===== src/rtl/dmem_arbiter.sv =====
// Two-port round-robin arbiter and access sequencer for the 1 KiB byte-addressed data memory.
// Each access runs IDLE -> ACCESS -> RESP; rejected requests skip ACCESS and never touch memory.
module dmem_arbiter #(
  parameter int ADDR_W    = 11,
  parameter int MEM_BYTES = 1024
) (
  input  logic              clk,
  input  logic              rst,

  input  logic              m0_req,
  input  logic              m0_we,
  input  logic [1:0]        m0_size,
  input  logic [ADDR_W-1:0] m0_addr,
  input  logic [31:0]       m0_wdata,
  output logic              m0_ack,
  output logic [31:0]       m0_rdata,
  output logic              m0_err,

  input  logic              m1_req,
  input  logic              m1_we,
  input  logic [1:0]        m1_size,
  input  logic [ADDR_W-1:0] m1_addr,
  input  logic [31:0]       m1_wdata,
  output logic              m1_ack,
  output logic [31:0]       m1_rdata,
  output logic              m1_err,

  output logic              busy,
  output logic              cs,
  output logic              DM_R,
  output logic              DM_W_W,
  output logic              DM_W_H,
  output logic              DM_W_B,
  output logic [ADDR_W-1:0] DM_addr,
  output logic [31:0]       DM_data_in,
  input  logic [31:0]       DM_data_out
);

  localparam logic [1:0] SZ_BYTE = 2'b00;
  localparam logic [1:0] SZ_HALF = 2'b01;
  localparam logic [1:0] SZ_WORD = 2'b10;
  localparam logic [ADDR_W:0] MEM_LIMIT = (ADDR_W+1)'(MEM_BYTES);

  typedef enum logic [1:0] {
    S_IDLE   = 2'd0,
    S_ACCESS = 2'd1,
    S_RESP   = 2'd2
  } state_t;

  typedef struct packed {
    logic              we;
    logic [1:0]        size;
    logic [ADDR_W-1:0] addr;
    logic [31:0]       wdata;
  } req_t;

  function automatic logic [ADDR_W:0] size_bytes(input logic [1:0] sz);
    case (sz)
      SZ_BYTE: return (ADDR_W+1)'(1);
      SZ_HALF: return (ADDR_W+1)'(2);
      default: return (ADDR_W+1)'(4);
    endcase
  endfunction

  // Misalignment, the illegal size code, or any byte past the end of memory rejects the access.
  function automatic logic access_bad(input logic [1:0] sz, input logic [ADDR_W-1:0] a);
    logic misaligned;
    case (sz)
      SZ_BYTE: misaligned = 1'b0;
      SZ_HALF: misaligned = a[0];
      SZ_WORD: misaligned = |a[1:0];
      default: misaligned = 1'b1;
    endcase
    return misaligned || (({1'b0, a} + size_bytes(sz)) > MEM_LIMIT);
  endfunction

  function automatic logic [31:0] extract(input logic [31:0] d, input logic [1:0] sz);
    case (sz)
      SZ_BYTE: return {24'b0, d[7:0]};
      SZ_HALF: return {16'b0, d[15:0]};
      default: return d;
    endcase
  endfunction

  state_t            state_q, state_d;
  logic              last_grant_q, last_grant_d;
  logic              port_q, port_d;
  logic              we_q, we_d;
  logic [1:0]        size_q, size_d;

  logic              cs_d, rd_d, ww_d, wh_d, wb_d;
  logic [ADDR_W-1:0] addr_d;
  logic [31:0]       wdata_d;
  logic              ack0_d, ack1_d, err0_d, err1_d;
  logic [31:0]       rdata0_d, rdata1_d;

  req_t              req0, req1, sel;
  logic              grant;
  logic              sel_bad;
  logic [31:0]       load_data;

  assign req0 = '{we: m0_we, size: m0_size, addr: m0_addr, wdata: m0_wdata};
  assign req1 = '{we: m1_we, size: m1_size, addr: m1_addr, wdata: m1_wdata};

  // Under contention the port that did not win last time goes next.
  assign grant   = (m0_req && m1_req) ? ~last_grant_q : m1_req;
  assign sel     = grant ? req1 : req0;
  assign sel_bad = access_bad(sel.size, sel.addr);

  assign load_data = we_q ? 32'b0 : extract(DM_data_out, size_q);
  assign busy      = (state_q != S_IDLE);

  always_comb begin
    // NOTE: every signal driven here gets a default first, so no branch can leave one unassigned and infer a latch.
    state_d      = state_q;
    last_grant_d = last_grant_q;
    port_d       = port_q;
    we_d         = we_q;
    size_d       = size_q;
    addr_d       = DM_addr;
    wdata_d      = DM_data_in;
    cs_d         = 1'b0;
    rd_d         = 1'b0;
    ww_d         = 1'b0;
    wh_d         = 1'b0;
    wb_d         = 1'b0;
    ack0_d       = 1'b0;
    ack1_d       = 1'b0;
    err0_d       = 1'b0;
    err1_d       = 1'b0;
    rdata0_d     = m0_rdata;
    rdata1_d     = m1_rdata;

    unique case (state_q)
      S_IDLE: begin
        if (m0_req || m1_req) begin
          port_d       = grant;
          last_grant_d = grant;
          we_d         = sel.we;
          size_d       = sel.size;
          if (sel_bad) begin
            state_d = S_RESP;
            if (grant) begin
              ack1_d   = 1'b1;
              err1_d   = 1'b1;
              rdata1_d = 32'b0;
            end else begin
              ack0_d   = 1'b1;
              err0_d   = 1'b1;
              rdata0_d = 32'b0;
            end
          end else begin
            state_d = S_ACCESS;
            addr_d  = sel.addr;
            wdata_d = sel.wdata;
            cs_d    = 1'b1;
            rd_d    = ~sel.we;
            wb_d    = sel.we && (sel.size == SZ_BYTE);
            wh_d    = sel.we && (sel.size == SZ_HALF);
            ww_d    = sel.we && (sel.size == SZ_WORD);
          end
        end
      end

      S_ACCESS: begin
        // Memory read data is combinational from DM_addr, so it is valid to capture here.
        state_d = S_RESP;
        if (port_q) begin
          ack1_d   = 1'b1;
          rdata1_d = load_data;
        end else begin
          ack0_d   = 1'b1;
          rdata0_d = load_data;
        end
      end

      S_RESP: state_d = S_IDLE;

      default: state_d = S_IDLE;
    endcase
  end

  always_ff @(posedge clk) begin
    // NOTE: sequential state uses non-blocking assignments so every flop samples pre-edge values.
    if (rst) begin
      state_q      <= S_IDLE;
      last_grant_q <= 1'b1;
      port_q       <= 1'b0;
      we_q         <= 1'b0;
      size_q       <= 2'b00;
      cs           <= 1'b0;
      DM_R         <= 1'b0;
      DM_W_W       <= 1'b0;
      DM_W_H       <= 1'b0;
      DM_W_B       <= 1'b0;
      DM_addr      <= '0;
      DM_data_in   <= 32'b0;
      m0_ack       <= 1'b0;
      m1_ack       <= 1'b0;
      m0_err       <= 1'b0;
      m1_err       <= 1'b0;
      m0_rdata     <= 32'b0;
      m1_rdata     <= 32'b0;
    end else begin
      state_q      <= state_d;
      last_grant_q <= last_grant_d;
      port_q       <= port_d;
      we_q         <= we_d;
      size_q       <= size_d;
      cs           <= cs_d;
      DM_R         <= rd_d;
      DM_W_W       <= ww_d;
      DM_W_H       <= wh_d;
      DM_W_B       <= wb_d;
      DM_addr      <= addr_d;
      DM_data_in   <= wdata_d;
      m0_ack       <= ack0_d;
      m1_ack       <= ack1_d;
      m0_err       <= err0_d;
      m1_err       <= err1_d;
      m0_rdata     <= rdata0_d;
      m1_rdata     <= rdata1_d;
    end
  end

endmodule


===== config.mk =====
export PLATFORM = asap7
export DESIGN_NAME = dmem_arbiter
export DESIGN_NICKNAME = d
export VERILOG_FILES = /design/src/rtl/dmem_arbiter.sv
export SDC_FILE = /design/constraint.sdc
export NUM_CORES = 1
export LEC_CHECK = 0
export BUFFER_PORTS_ARGS = -buffer_cell BUFx2_ASAP7_75t_R
export CAP_MARGIN = 5
export CORE_MARGIN = 2
export CORE_UTILIZATION = 25
export CORNER = TC
export CTS_CLUSTER_SIZE = 28
export DETAILED_ROUTE_END_ITERATION = 8
export PLACE_DENSITY_LB_ADDON = 0.3
export REMOVE_ABC_BUFFERS = 1
export SETUP_SLACK_MARGIN = 2.0
export SYNTH_ARGS = -nofsm -noshare
export SYNTH_HDL_FRONTEND = slang
export SYNTH_SLANG_ARGS = --single-unit

===== constraint.sdc =====
# times in ps, capacitances in fF
create_clock -name clk -period 410 [get_ports clk]
set_clock_uncertainty 20 [all_clocks]
set_input_delay 20.5 -clock clk [delete_from_list [all_inputs] [get_ports clk]]
set_output_delay 20.5 -clock clk [all_outputs]
set_load 2 [all_outputs]

# After elaboration in Yosys (flattened, before gate mapping)
# Index checks and enable logic that the tools add are counted.
word_totals:
  mem_bits_rw: 0
  word_cells: 84
  latchBits: 0
  n_memories: 0
  rom_bits: 0
  register_bits: 123
classes:
  mul: 0
  addsub: 1
  magnitude_cmp: 1
  eq_ne: 10
  reduce_logical: 19
  div_mod_pow: 0
  n_mux: 30
  shift: 0
  n_bitwise: 5
ops:
  columns: ["operator", "count"]
  rows:
  - ["$mux 32", 9]
  - ["$pmux 32 s2", 3]
  - ["$mux 46", 1]
  - ["$add 11x12->12", 1]
  - ["$gt 12x11->1 const B", 1]
  - ["$ne 2x2->1 const B", 6]
  - ["$mux 1", 10]
  - ["$reduce_and 5->1", 2]
  - ["$eq 2x1->1 const B", 3]
  - ["$logic_not 2->1", 3]
  - ["$pmux 3 s2", 1]
  - ["$not 1->1", 5]
  - ["$logic_and 1x1->1", 4]
  - ["$mux 2", 2]
  - ["$pmux 1 s2", 2]
  - ["$pmux 2 s2", 1]
  - ["$reduce_bool 2->1", 2]
  - ["$reduce_or 2->1", 2]
  - ["$reduce_or 4->1", 1]
  - ["$pmux 1 s3", 1]
  - ["$reduce_and 3->1", 1]
  - ["$reduce_or 3->1", 1]
  - ["$eq 2x2->1 const B", 1]
  - ["$logic_or 1x1->1", 2]
  - ["$reduce_and 2->1", 1]

# Depth between registers and ports, before layout
# Gate-level depths: netlist of run 1.
depth:
  ltp_word: 11
  ltp_mapped: 11

# Least setup slack after synthesis of run 1
# Ideal clock, no wire load.
synth_timing:
  path_type: "reg2reg"
  start: "reg last_grant_q"
  end: "reg DM_W_W"
  stages_incl_launch_ff: 12
  required_time_ps: 369.3
  path_buffers: 4
  setup_slack_ps: 39.7
  arrival_ps: 329.6
  setup_ps: 20.7
  path_cell_list: "DFFHQNx1 > BUFx6f > OAI21x1 > BUFx6f > AND3x1 > OAI21x1 > AO21x1 > AO21x1 > BUFx6f > BUFx12f > OR4x1 > NOR2x1"
synth_via:
  elab_chain_cells: 9
  elab_cells_between_ends: 14
synth_rtl:
  columns: ["item", "line_no", "source"]
  rows:
  - ["from (decl)", "86", "logic last_grant_q, last_grant_d;"]
  - ["from (signal assigned)", "206", "last_grant_q <= last_grant_d;"]
  - ["$not 1->1 *", "106", "assign grant = (m0_req && m1_req) ? ~last_grant_q : m1_req;"]
  - ["$mux 1 *", "106", null]
  - ["$mux 46 *", "107", "assign sel = grant ? req1 : req0;"]
  - ["$eq 2x1->1 or $logic_not 2->1 (tied branches)", "58, 68", null]
  - ["$pmux 3 s2", "58", "case (sz)"]
  - ["$add 11x12->12", "74", "return misaligned || (({1'b0, a} + size_bytes(sz)) > MEM_LIMIT);"]
  - ["$gt 12x11->1", "74", null]
  - ["$logic_or 1x1->1", "74", null]
  - ["$reduce_or 4->1 (no line)", null, null]
  - ["to (signal assigned)", "212", "DM_W_W <= ww_d;"]
  - ["to (decl)", "31", "output logic DM_W_W,"]
# Mark *: on every way between the ends. The rest lies on a longest branch, timed or not.
# A chain may end at the register's enable or synchronous reset.

# Worst setup path after layout of run 1
layout_timing:
  start: "reg last_grant_q"
  end: "reg DM_data_in[15]"
layout_via:
  elab_chain_cells: 10
  elab_cells_between_ends: 14
layout_rtl:
  columns: ["item", "line_no", "source"]
  rows:
  - ["$not 1->1 *", "106", null]
  - ["$mux 1 *", "106", null]
  - ["$mux 46 *", "107", null]
  - ["$eq 2x1->1 or $logic_not 2->1 (tied branches)", "58, 68", null]
  - ["$pmux 3 s2", "58", null]
  - ["$add 11x12->12", "74", null]
  - ["$gt 12x11->1", "74", null]
  - ["$logic_or 1x1->1", "74", null]
  - ["$not 1->1 (no line)", null, null]
  - ["$reduce_and 3->1 (no line)", null, null]
  - ["to (signal assigned)", "216", "DM_data_in <= wdata_d;"]
  - ["to (decl)", "35", "output logic [31:0] DM_data_in,"]
# Marks and branches as above.

==> metrics.csv, run 1 <==
metric;value;unit
syn_to_final_growth;53.5;%
vias;8223;
seq_area_frac_synth;0.413;
cp_max_fo;42;
cts_tree;built;
critPathRequiredTime;460;ps
hold_path.class;in2reg;
post-place-ws;11.8;ps
antenna_cells;0;
drive_above_1_share;0.579;
finalWeightedCongestion;0.556;
powerDensity;8710;nW/um2
antenna_left;0;
clk_latency;85;ps
fmax;2.50;GHz
layout_common_cells;BUFx2, INVx1, DFFHQNx1;
grt_max_degree;82;
die-area;513;um2
drtPass1Iterations;4;
drcViolationCount;0;
cts_made_buffers;17;
clk_pin_slew_worst_paths;15;ps
setup_ws;9.86;ps
finalNonFillerCells;1380;
worst_setup_path_end_kind;register;
port_buffers;244;
placedCellCount;1057;
vdd_drop_max;2.79;mV
outcome;complete, no violations;
synth_area_per_cell;0.122;um2
max_slew_margin;0.266;
initialDrtViolationCount;150;
synth_seq_cells;123;
min_period_over_period;0.976;
syn-cell-area;86.9;um2
final_nets;1359;
rsz0062_at_grt;true;
viasPerCell;5.96;
cts_root_buffer;BUFx4;
die_height;22.6;um
whs;4.11;ps
dp.final_hpwl;2000;um
final_common_cell;BUFx2;
grt_pass1_wl;4090;um
cp-start-kind;register;
maxCapViolCount;0;
hold_violations;0;
grt_pass1_vias;7476;
tightest_slew;235;ps
finalSetupViolCount;0;
synth.distinct_cells;31;
htreeDepth;4;
routedWlPerCell;2.04;um
overflow;0;
wirelength;2810;um
period_minus_slack;400;ps
p_leak;0.129;uW
die_w;22.6;um
coreArea;341;um2
fin_tns_setup;0;ps
cp.arrival;451;ps
initial_core_util;0.255;
crit_type;reg2reg;
synthCells;710;
placementRows;68;
yosysWarnings;1;
gr-usage-all-layers;0.0633;
power;1160;uW
drv_slew;0;
clock_path_buffers;2;
ios;245;
clock_sinks;123;
==> cell families after synthesis <==
group	Yosys count	synth area share
simple gates	217	0.247
compound gates	190	0.220
buf+inv	178	0.116
flops	123	0.413
xor+xnor	2	0.00369
==> synthesized netlist by cell type <==
cell | instances | area (um2)
XOR2x2 | 2 | 0.321
AO21x1 | 116 | 10.1
NOR2x2 | 1 | 0.146
AND3x1 | 55 | 4.81
NAND2x1 | 45 | 3.94
INVx2 | 1 | 0.0583
BUFx12f | 1 | 0.262
NOR3x1 | 32 | 5.13
BUFx3 | 4 | 0.350
AO31x2 | 1 | 0.233
AO21x2 | 1 | 0.102
BUFx5 | 3 | 0.350
OR4x1 | 1 | 0.102
OA21x2 | 4 | 0.408
AO33x2 | 1 | 0.146
OAI21x1 | 3 | 0.350
AND2x2 | 60 | 5.25
BUFx6f | 6 | 0.875
AO221x1 | 1 | 0.146
OA31x2 | 2 | 0.437
INVx1 | 126 | 5.51
NOR2x1 | 12 | 1.05
BUFx2 | 37 | 2.70
DFFHQNx1 | 123 | 35.9
OR3x1 | 2 | 0.175
AOI21x1 | 5 | 0.583
OA211x2 | 54 | 6.30
OR2x2 | 3 | 0.262
AND4x1 | 6 | 0.612
OA33x2 | 1 | 0.146
AOI22x1 | 1 | 0.146
==> flip-flops by register name (all words and copies together), names as in the netlist <==
signal,count
state_q,2
m0_ack,1
DM_addr,11
DM_W_B,1
size_q,2
DM_W_W,1
we_q,1
m1_ack,1
cs,1
m0_err,1
DM_W_H,1
DM_data_in,32
m1_err,1
port_q,1
m0_rdata,32
last_grant_q,1
m1_rdata,32
DM_R,1
==> layout make-up <==
cell class              instances  area [um2]
clock buffers                  24        4.91
fillers                      1657         208
inverters                     127        5.58
flip-flops and latches        123        35.9
clock inverters                 8        1.02
repair buffers                553        41.1
well taps                     136        3.97
multi-input cells             409        41.0
==> power breakdown <==
group	internal, uW	switching, uW	total (uW)
Clock	260	166	425
Sequential	402	18.1	420
Combinational	161	157	317
Total	822	340	1160
==> critical path, stage by stage, from the launching register on <==
cell,delay [ps]
DFFHQNx2,70
BUFx3,26
OA211x2,34
AO21x2,36
OA31x2,29
OR2x2,29
AO21x2,37
BUFx10,34
NAND2x1,21
OA211x2,29
==> metal layers <==
layer  up-vias  wire length [um]  share of wire  track usage
M7           -                 0              0            0
M6           0                 0              0            0
M5           0                69          0.025       0.0148
M4          81               504           0.18       0.0583
M3         562              1120           0.40        0.105
M2        4216              1120           0.40        0.137
M1        3364                 -              -            -
==> repair_timing <==
item / in CTS / in global routing
endpoints found under the hold margin: 118 / 46
setup endpoints to repair: 0 / 61
setup buffers: 0 / 4
hold buffers: 220 / 67
resized for setup: 0 / 2
==> through the flow <==
| stage | utilization | instance area [um2] |
|---|---|---|
| 2_1_floorplan | - | 82.4 |
| 3_3_place_gp | 0.311 | 106 |
| 4_1_cts | 0.376 | 128 |
| 3_5_place_dp | 0.311 | 106 |
| 6_report | 0.391 | 133 |
| 5_1_grt | 0.391 | 133 |
==> final timing paths <==
kind,start,end,slack [ps],cells past startpoint
setup / recovery,last_grant_q$_SDFFE_PP1P_,DM_data_in[15]$_SDFFE_PP0P_,10,9
hold / removal,DM_data_out[18],m0_rdata[18]$_SDFFE_PP0P_,4,6
setup reg to reg,last_grant_q$_SDFFE_PP1P_,DM_data_in[15]$_SDFFE_PP0P_,10,9
hold reg to reg,DM_addr[10]$_SDFFE_PP0P_,DM_addr[10]$_SDFFE_PP0P_,43,2
Power figures use the tool's default switching activity.
==> run 2: changes to the inputs <==
==> constraint.sdc (replaced) <==
# times in ps, capacitances in fF
create_clock -name clk -period 430 [get_ports clk]
set_clock_uncertainty 20 [all_clocks]
set_input_delay 21.5 -clock clk [delete_from_list [all_inputs] [get_ports clk]]
set_output_delay 21.5 -clock clk [all_outputs]
set_load 2 [all_outputs]
==> run 2 against run 1 <==
Against the previous run: global-route usage barely moved; sequential power fell by 5%; total power decreased by 3.9%; highest routed layer unchanged; die area stayed put; combinational power down 7.3%.
==> metrics.csv, run 2 (synthesis gave the netlist of run 1 again) <==
metric;value;unit;change
wirelength;2840;um;+1.0%
cp.arrival;465;ps;+14 ps
top_regs;DM_data_in (32), m0_rdata (32), m1_rdata (32);;
clock_sinks;123;;unchanged
m4_length;478;um;-5.2%
crit_slowest_cell;DFFHQNx1;;
fin_util;0.388;;-0.00295
final_nets;1344;;-1.1%
die_w;22.6;um;unchanged
viasPerCell;6.00;;+0.74%
dpl-instance-area;106;um2;-0.44%
tightest_slew;200;ps;-35.4 ps
max_slew_margin;0.376;;+0.111
die_height;22.6;um;unchanged
clk_latency;85;ps;about the same
hold_path.class;in2reg;;
overflow;0;;unchanged
antenna_left;0;;unchanged
drtPass1Iterations;4;;unchanged
crit_type;reg2reg;;
grt_max_degree;82;;unchanged
cp_max_fo;26;;-38%
multi_input_area;41.0;um2;about the same
gr-usage-all-layers;0.0636;;+0.000316
finalSetupViolCount;0;;unchanged
maxCapViolCount;0;;unchanged
post_cts_resized;0;;unchanged
vdd_drop_max;2.46;mV;-12%
powerDensity;8440;nW/um2;-3.1%
period_minus_slack;414;ps;+13.4 ps
min_period_over_period;0.962;;-0.0142
crit_family;compound AO/OA/AOI/OAI gates;;
drcViolationCount;0;;unchanged
internal-power;793;uW;-3.5%
seqCellArea;35.9;um2;about the same
combPwrFrac;0.263;;-0.010
initialDrtViolationCount;133;;-11%
fmax;2.42;GHz;-3.2%
htreeDepth;4;;unchanged
routedWlPerCell;2.08;um;+2.1%
fin_tns_setup;0;ps;unchanged
initial_core_util;0.255;;unchanged
stdcell_area;132;um2;-0.75%
finalWeightedCongestion;0.552;;-0.63%
placementRows;68;;unchanged
port_buffers;244;;unchanged
syn_to_final_growth;52.4;%;
sequentialPowerShare;0.359;;-0.002
m2_length;1130;um;+1.2%
layout_common_cells;BUFx2, INVx1, DFFHQNx1;;
power_frac_clock;0.378;;+0.012
wl_m3;1150;um;+3.0%
grt_pass1_vias;7412;;-0.86%
cts_tree;built;;
power_switching;324;uW;-4.7%
rsz0062_at_grt;false;;
cts_made_buffers;17;;unchanged
drv_slew;0;;unchanged
vias;8194;;-0.35%
grt_pass1_wl;4100;um;+0.34%
path_buf_inv;3;;+1
switching_share;0.290;;-0.00255
power;1120;uW;-3.9%
ios;245;;unchanged
final_common_cell;BUFx2;;
clk_pin_slew_worst_paths;15;ps;about the same
dp.final_hpwl;1980;um;-0.97%
clock_path_buffers;2;;unchanged
outcome;complete, no violations;;
worst_setup_path_end_kind;register;;
cp_cell_sequence;OA211x2 -> BUFx2 -> AO21x2 -> OA31x2 -> OR2x2 -> AO21x2 -> BUFx6f -> NAND2x1 -> OA211x2 -> BUFx2;;
p_leak;0.128;uW;-1.1%
antenna_cells;0;;unchanged
fillers;1637;;-1.2%
drive_above_1_share;0.572;;-0.00677
max_stage_delay;77;ps;+7 ps
hold_violations;0;;unchanged
die-area;513;um2;unchanged
critPathRequiredTime;481;ps;+21 ps
cts_root_buffer;BUFx4;;
cp-start-kind;register;;
coreArea;341;um2;unchanged
-- run 2: cell count changes in the layout (fill, tap and decap cells not counted) --
cell / delta
BUFx6f: +5
BUFx2: -11
INVx3: +2
BUFx10: -4
INVx5: -2
DFFHQNx2: -1
DFFHQNx1: +1
BUFx3: -8
AO21x2: -1
BUFx4f: +2
BUFx24: +1
AO21x1: +1
-- run 2: worst paths after layout --
check / startpoint / to / slack, ps / cells after the start
worst min register to register: DM_addr[10]$_SDFFE_PP0P_ / DM_addr[10]$_SDFFE_PP0P_ / 40 / 2
worst min-delay path: m1_we / DM_R$_SDFF_PP0_ / 2 / 6
worst max-delay path: last_grant_q$_SDFFE_PP1P_ / DM_addr[4]$_SDFFE_PP0P_ / 16 / 10
worst max register to register: last_grant_q$_SDFFE_PP1P_ / DM_addr[4]$_SDFFE_PP0P_ / 16 / 10
-- run 2: per-layer routing --
metal | track usage | share of wire | vias to the layer above
M2 | 0.141 | 0.40 | 4197
M3 | 0.109 | 0.41 | 569
M1 | - | - | 3334
M5 | 0.0141 | 0.027 | 0
M4 | 0.0507 | 0.17 | 94
M7 | 0 | 0 | -
M6 | 0 | 0 | 0
-- run 2: layout make-up --
cell class	count	share of cell area
multi-input combinational	409	0.309
sequential	123	0.271
inverter	127	0.0422
clock buffer	24	0.0395
timing repair buffer	538	0.301
clock inverter	8	0.00727
tap	136	0.0299
-- run 2: worst reg2reg max path, stage by stage (launching register included) --
cell and delay (ps):
DFFHQNx1 77, OA211x2 45, BUFx2 21, AO21x2 34, OA31x2 29, OR2x2 29, AO21x2 38, BUFx6f 33
NAND2x1 28, OA211x2 28, BUFx2 18
-- run 2: metrics by stage --
stage / worst slack [ps] / hold slack, ps / cells
floorplan: -316 / -1.42 / 659
global placement: 17.9 / 39.9 / 1053
detailed placement: 11.0 / 39.8 / 1053
CTS: 5.94 / -32.8 / 1304
global route: 7.91 / 0.263 / 1365
finish: 16.5 / 1.56 / 1365
-- run 2: power by group through the flow --
stage                     clock (uW)  sequential [uW]  combinational [uW]
after floorplan                    0              410                 169
after global routing             439              402                 310
final                            423              401                 294
after detailed placement           0              412                 245
after CTS                        429              401                 285
after global placement             0              412                 244
-- run 2: what timing repair did --
item	4_1_cts	5_1_grt
endpoints found under the hold margin	118	39
setup buffers	0	1
setup endpoints to repair	0	56
hold buffers	219	60
==> run 3: changes to the inputs <==
--- a/config.mk
+++ b/config.mk
@@ -8,7 +8,7 @@
 export BUFFER_PORTS_ARGS = -buffer_cell BUFx2_ASAP7_75t_R
 export CAP_MARGIN = 5
 export CORE_MARGIN = 2
-export CORE_UTILIZATION = 25
+export CORE_UTILIZATION = 51
 export CORNER = TC
 export CTS_CLUSTER_SIZE = 28
 export DETAILED_ROUTE_END_ITERATION = 8
==> run 3 against run 2 <==
Against the previous run: via count is 3.9% higher; core utilization grew 41 points; combinational power about the same; flip-flop and latch count unchanged; cell count is 3.4% lower; clock-buffer cell count decreased by 1; critical path depth increased by 1; first-iteration DRC count rose by 47%; total power is 3.3% lower; critical path type unchanged; critical endpoint is now m0_rdata[26]$_SDFFE_PP0P_; largest power group is now sequential cells.
==> metrics.csv, run 3 (synthesis gave the netlist of run 1 again) <==
metric;value;unit;change
outcome;complete, no violations;;
worst_setup_path_end_kind;register;;
die-area;291;um2;-43%
port_buffers;244;;unchanged
htreeDepth;4;;unchanged
routed.top_layer;M5;;
stdcell_area;131;um2;-1.4%
grt_pass1_wl;3850;um;-6.2%
p_leak;0.127;uW;-0.78%
placementRows;47;;-31%
crit_slowest_cell;DFFHQNx1;;
antenna_left;0;;unchanged
gr-usage-all-layers;0.103;;+0.0397
power;1080;uW;-3.3%
r2r-end;m0_rdata[26]$_SDFFE_PP0P_;;
whs;4.59;ps;+3.02 ps
grt_max_degree;82;;unchanged
critPathRequiredTime;478;ps;-3 ps
drv_slew;0;;unchanged
cts_root_buffer;BUFx4;;
max_stage_delay;65;ps;-11 ps
syn_to_final_growth;50.3;%;
cp_cell_sequence;BUFx3 -> OA211x2 -> BUFx2 -> AO21x2 -> AO21x1 -> AO33x2 -> AO31x2 -> BUFx4f -> NOR3x1 -> AO21x1 -> BUFx2;;
grt_pass1_vias;7491;;+1.1%
m4_length;464;um;-2.9%
antenna_cells;0;;unchanged
max_slew_margin;0.421;;+0.0444
crit_type;reg2reg;;
dpl-instance-area;105;um2;-1.1%
worst-r2r-setup-slack;6;ps;-10 ps
clk_latency;83;ps;-2 ps
maxCapViolCount;0;;unchanged
tightest_slew;185;ps;-14.2 ps
clock_sinks;123;;unchanged
min_from;m1_wdata[22];;
final_nets;1340;;-0.30%
finalWeightedCongestion;0.581;;+5.3%
rsz0062_at_grt;true;;
ios;245;;unchanged
fillers;682;;-58%
whs_endpoint;DM_data_in[22]$_SDFFE_PP0P_;;
cts_tree;built;;
layout_common_cells;BUFx2, INVx1, DFFHQNx1;;
initialDrtViolationCount;196;;+47%
vdd_drop_max;2.80;mV;+14%
period_minus_slack;424;ps;+10.0 ps
overflow;0;;unchanged
wirelength;2760;um;-3.0%
final_common_cell;BUFx2;;
wl_m3;1250;um;+8.3%
top_regs;DM_data_in (32), m0_rdata (32), m1_rdata (32);;
vias;8517;;+3.9%
dp.final_hpwl;1680;um;-15%
coreArea;164;um2;-52%
die_height;17.1;um;-25%
cp.arrival;472;ps;+7 ps
cp-start-kind;register;;
initial_core_util;0.528;;+0.274
hold_path.class;in2reg;;
timing.rr.start;last_grant_q$_SDFFE_PP1P_;;
cp_max_fo;24;;-7.7%
viasPerCell;6.46;;+7.6%
clk_pin_slew_worst_paths;16;ps;about the same
holdPathStages;5;;-1
clock_path_buffers;2;;unchanged
m2_length;919;um;-19%
finalSetupViolCount;0;;unchanged
reg2regPathDepth;11;;+1
fmax;2.36;GHz;-2.4%
die_w;17.1;um;-25%
drive_above_1_share;0.571;;-0.00140
routedWlPerCell;2.09;um;+0.39%
cts_made_buffers;17;;unchanged
drtPass1Iterations;4;;unchanged
min_period_over_period;0.985;;+0.0233
drcViolationCount;0;;unchanged
hold_violations;0;;unchanged
powerDensity;8280;nW/um2;-1.9%
## run 3: cell count changes in the layout (fill, tap and decap cells not counted), moves of 2 or more
cell    change
BUFx10      +3
BUFx2       -4
BUFx24      -2
BUFx6f      -3
## run 3: routing by layer
| metal | track usage | vias up |
|---|---|---|
| M1 | - | 3326 |
| M2 | 0.214 | 4303 |
| M3 | 0.193 | 762 |
| M4 | 0.0686 | 126 |
| M5 | 0.0314 | 0 |
| M6 | 0 | 0 |
| M7 | 0 | - |
## run 3: worst max path at each step
| stage | from | endpoint | depth (start not counted) |
|---|---|---|---|
| 3_3_place_gp | last_grant_q$_SDFFE_PP1P_ | DM_data_in[29]$_SDFFE_PP0P_ | 9 |
| 3_5_place_dp | last_grant_q$_SDFFE_PP1P_ | DM_data_in[0]$_SDFFE_PP0P_ | 9 |
| 4_1_cts | last_grant_q$_SDFFE_PP1P_ | m0_rdata[26]$_SDFFE_PP0P_ | 11 |
| 6_report | last_grant_q$_SDFFE_PP1P_ | m0_rdata[26]$_SDFFE_PP0P_ | 11 |
| 2_1_floorplan | last_grant_q$_SDFFE_PP1P_ | DM_addr[2]$_SDFFE_PP0P_ | 6 |
| 5_1_grt | last_grant_q$_SDFFE_PP1P_ | DM_data_in[23]$_SDFFE_PP0P_ | 10 |
## run 3: final cells by class
class | instances | area (um2) | area share
flip-flops and latches | 123 | 35.9 | 0.275
clock buffers | 23 | 4.61 | 0.0353
inverters | 127 | 5.58 | 0.0428
well taps | 94 | 2.74 | 0.0210
multi-input cells | 409 | 41.0 | 0.314
repair buffers | 534 | 39.6 | 0.303
clock inverters | 9 | 1.27 | 0.00971
## run 3: critical path: cells and delay by family (launching register included)
family	cells	cell delay, ps
AND/OR/NAND/NOR	1	20
AO/OA/AOI/OAI	6	189
flip-flops	1	65
buffers and inverters	4	105
## run 3: timing repair
action / CTS / global route
resized for setup: 0 / 5
hold endpoints to repair: 119 / 35
hold buffers: 212 / 62
setup buffers: 0 / 0
setup endpoints to repair: 0 / 5
## run 3: per-stage QoR
step	setup WS (ps)	TNS, ps	std cells	utilization
2_1_floorplan	-316	-24920	659	-
3_3_place_gp	36.4	0	1013	0.636
3_5_place_dp	31.3	0	1013	0.636
4_1_cts	6.53	0	1257	0.766
5_1_grt	-3.92	-6.51	1319	0.794
6_report	6.44	0	1319	0.794
## run 3: where the power goes
part	internal [uW]	switching [uW]	leakage, uW
combinational	144	150	0.0915
sequential	383	18.5	0.0272
clock	232	153	0.00790
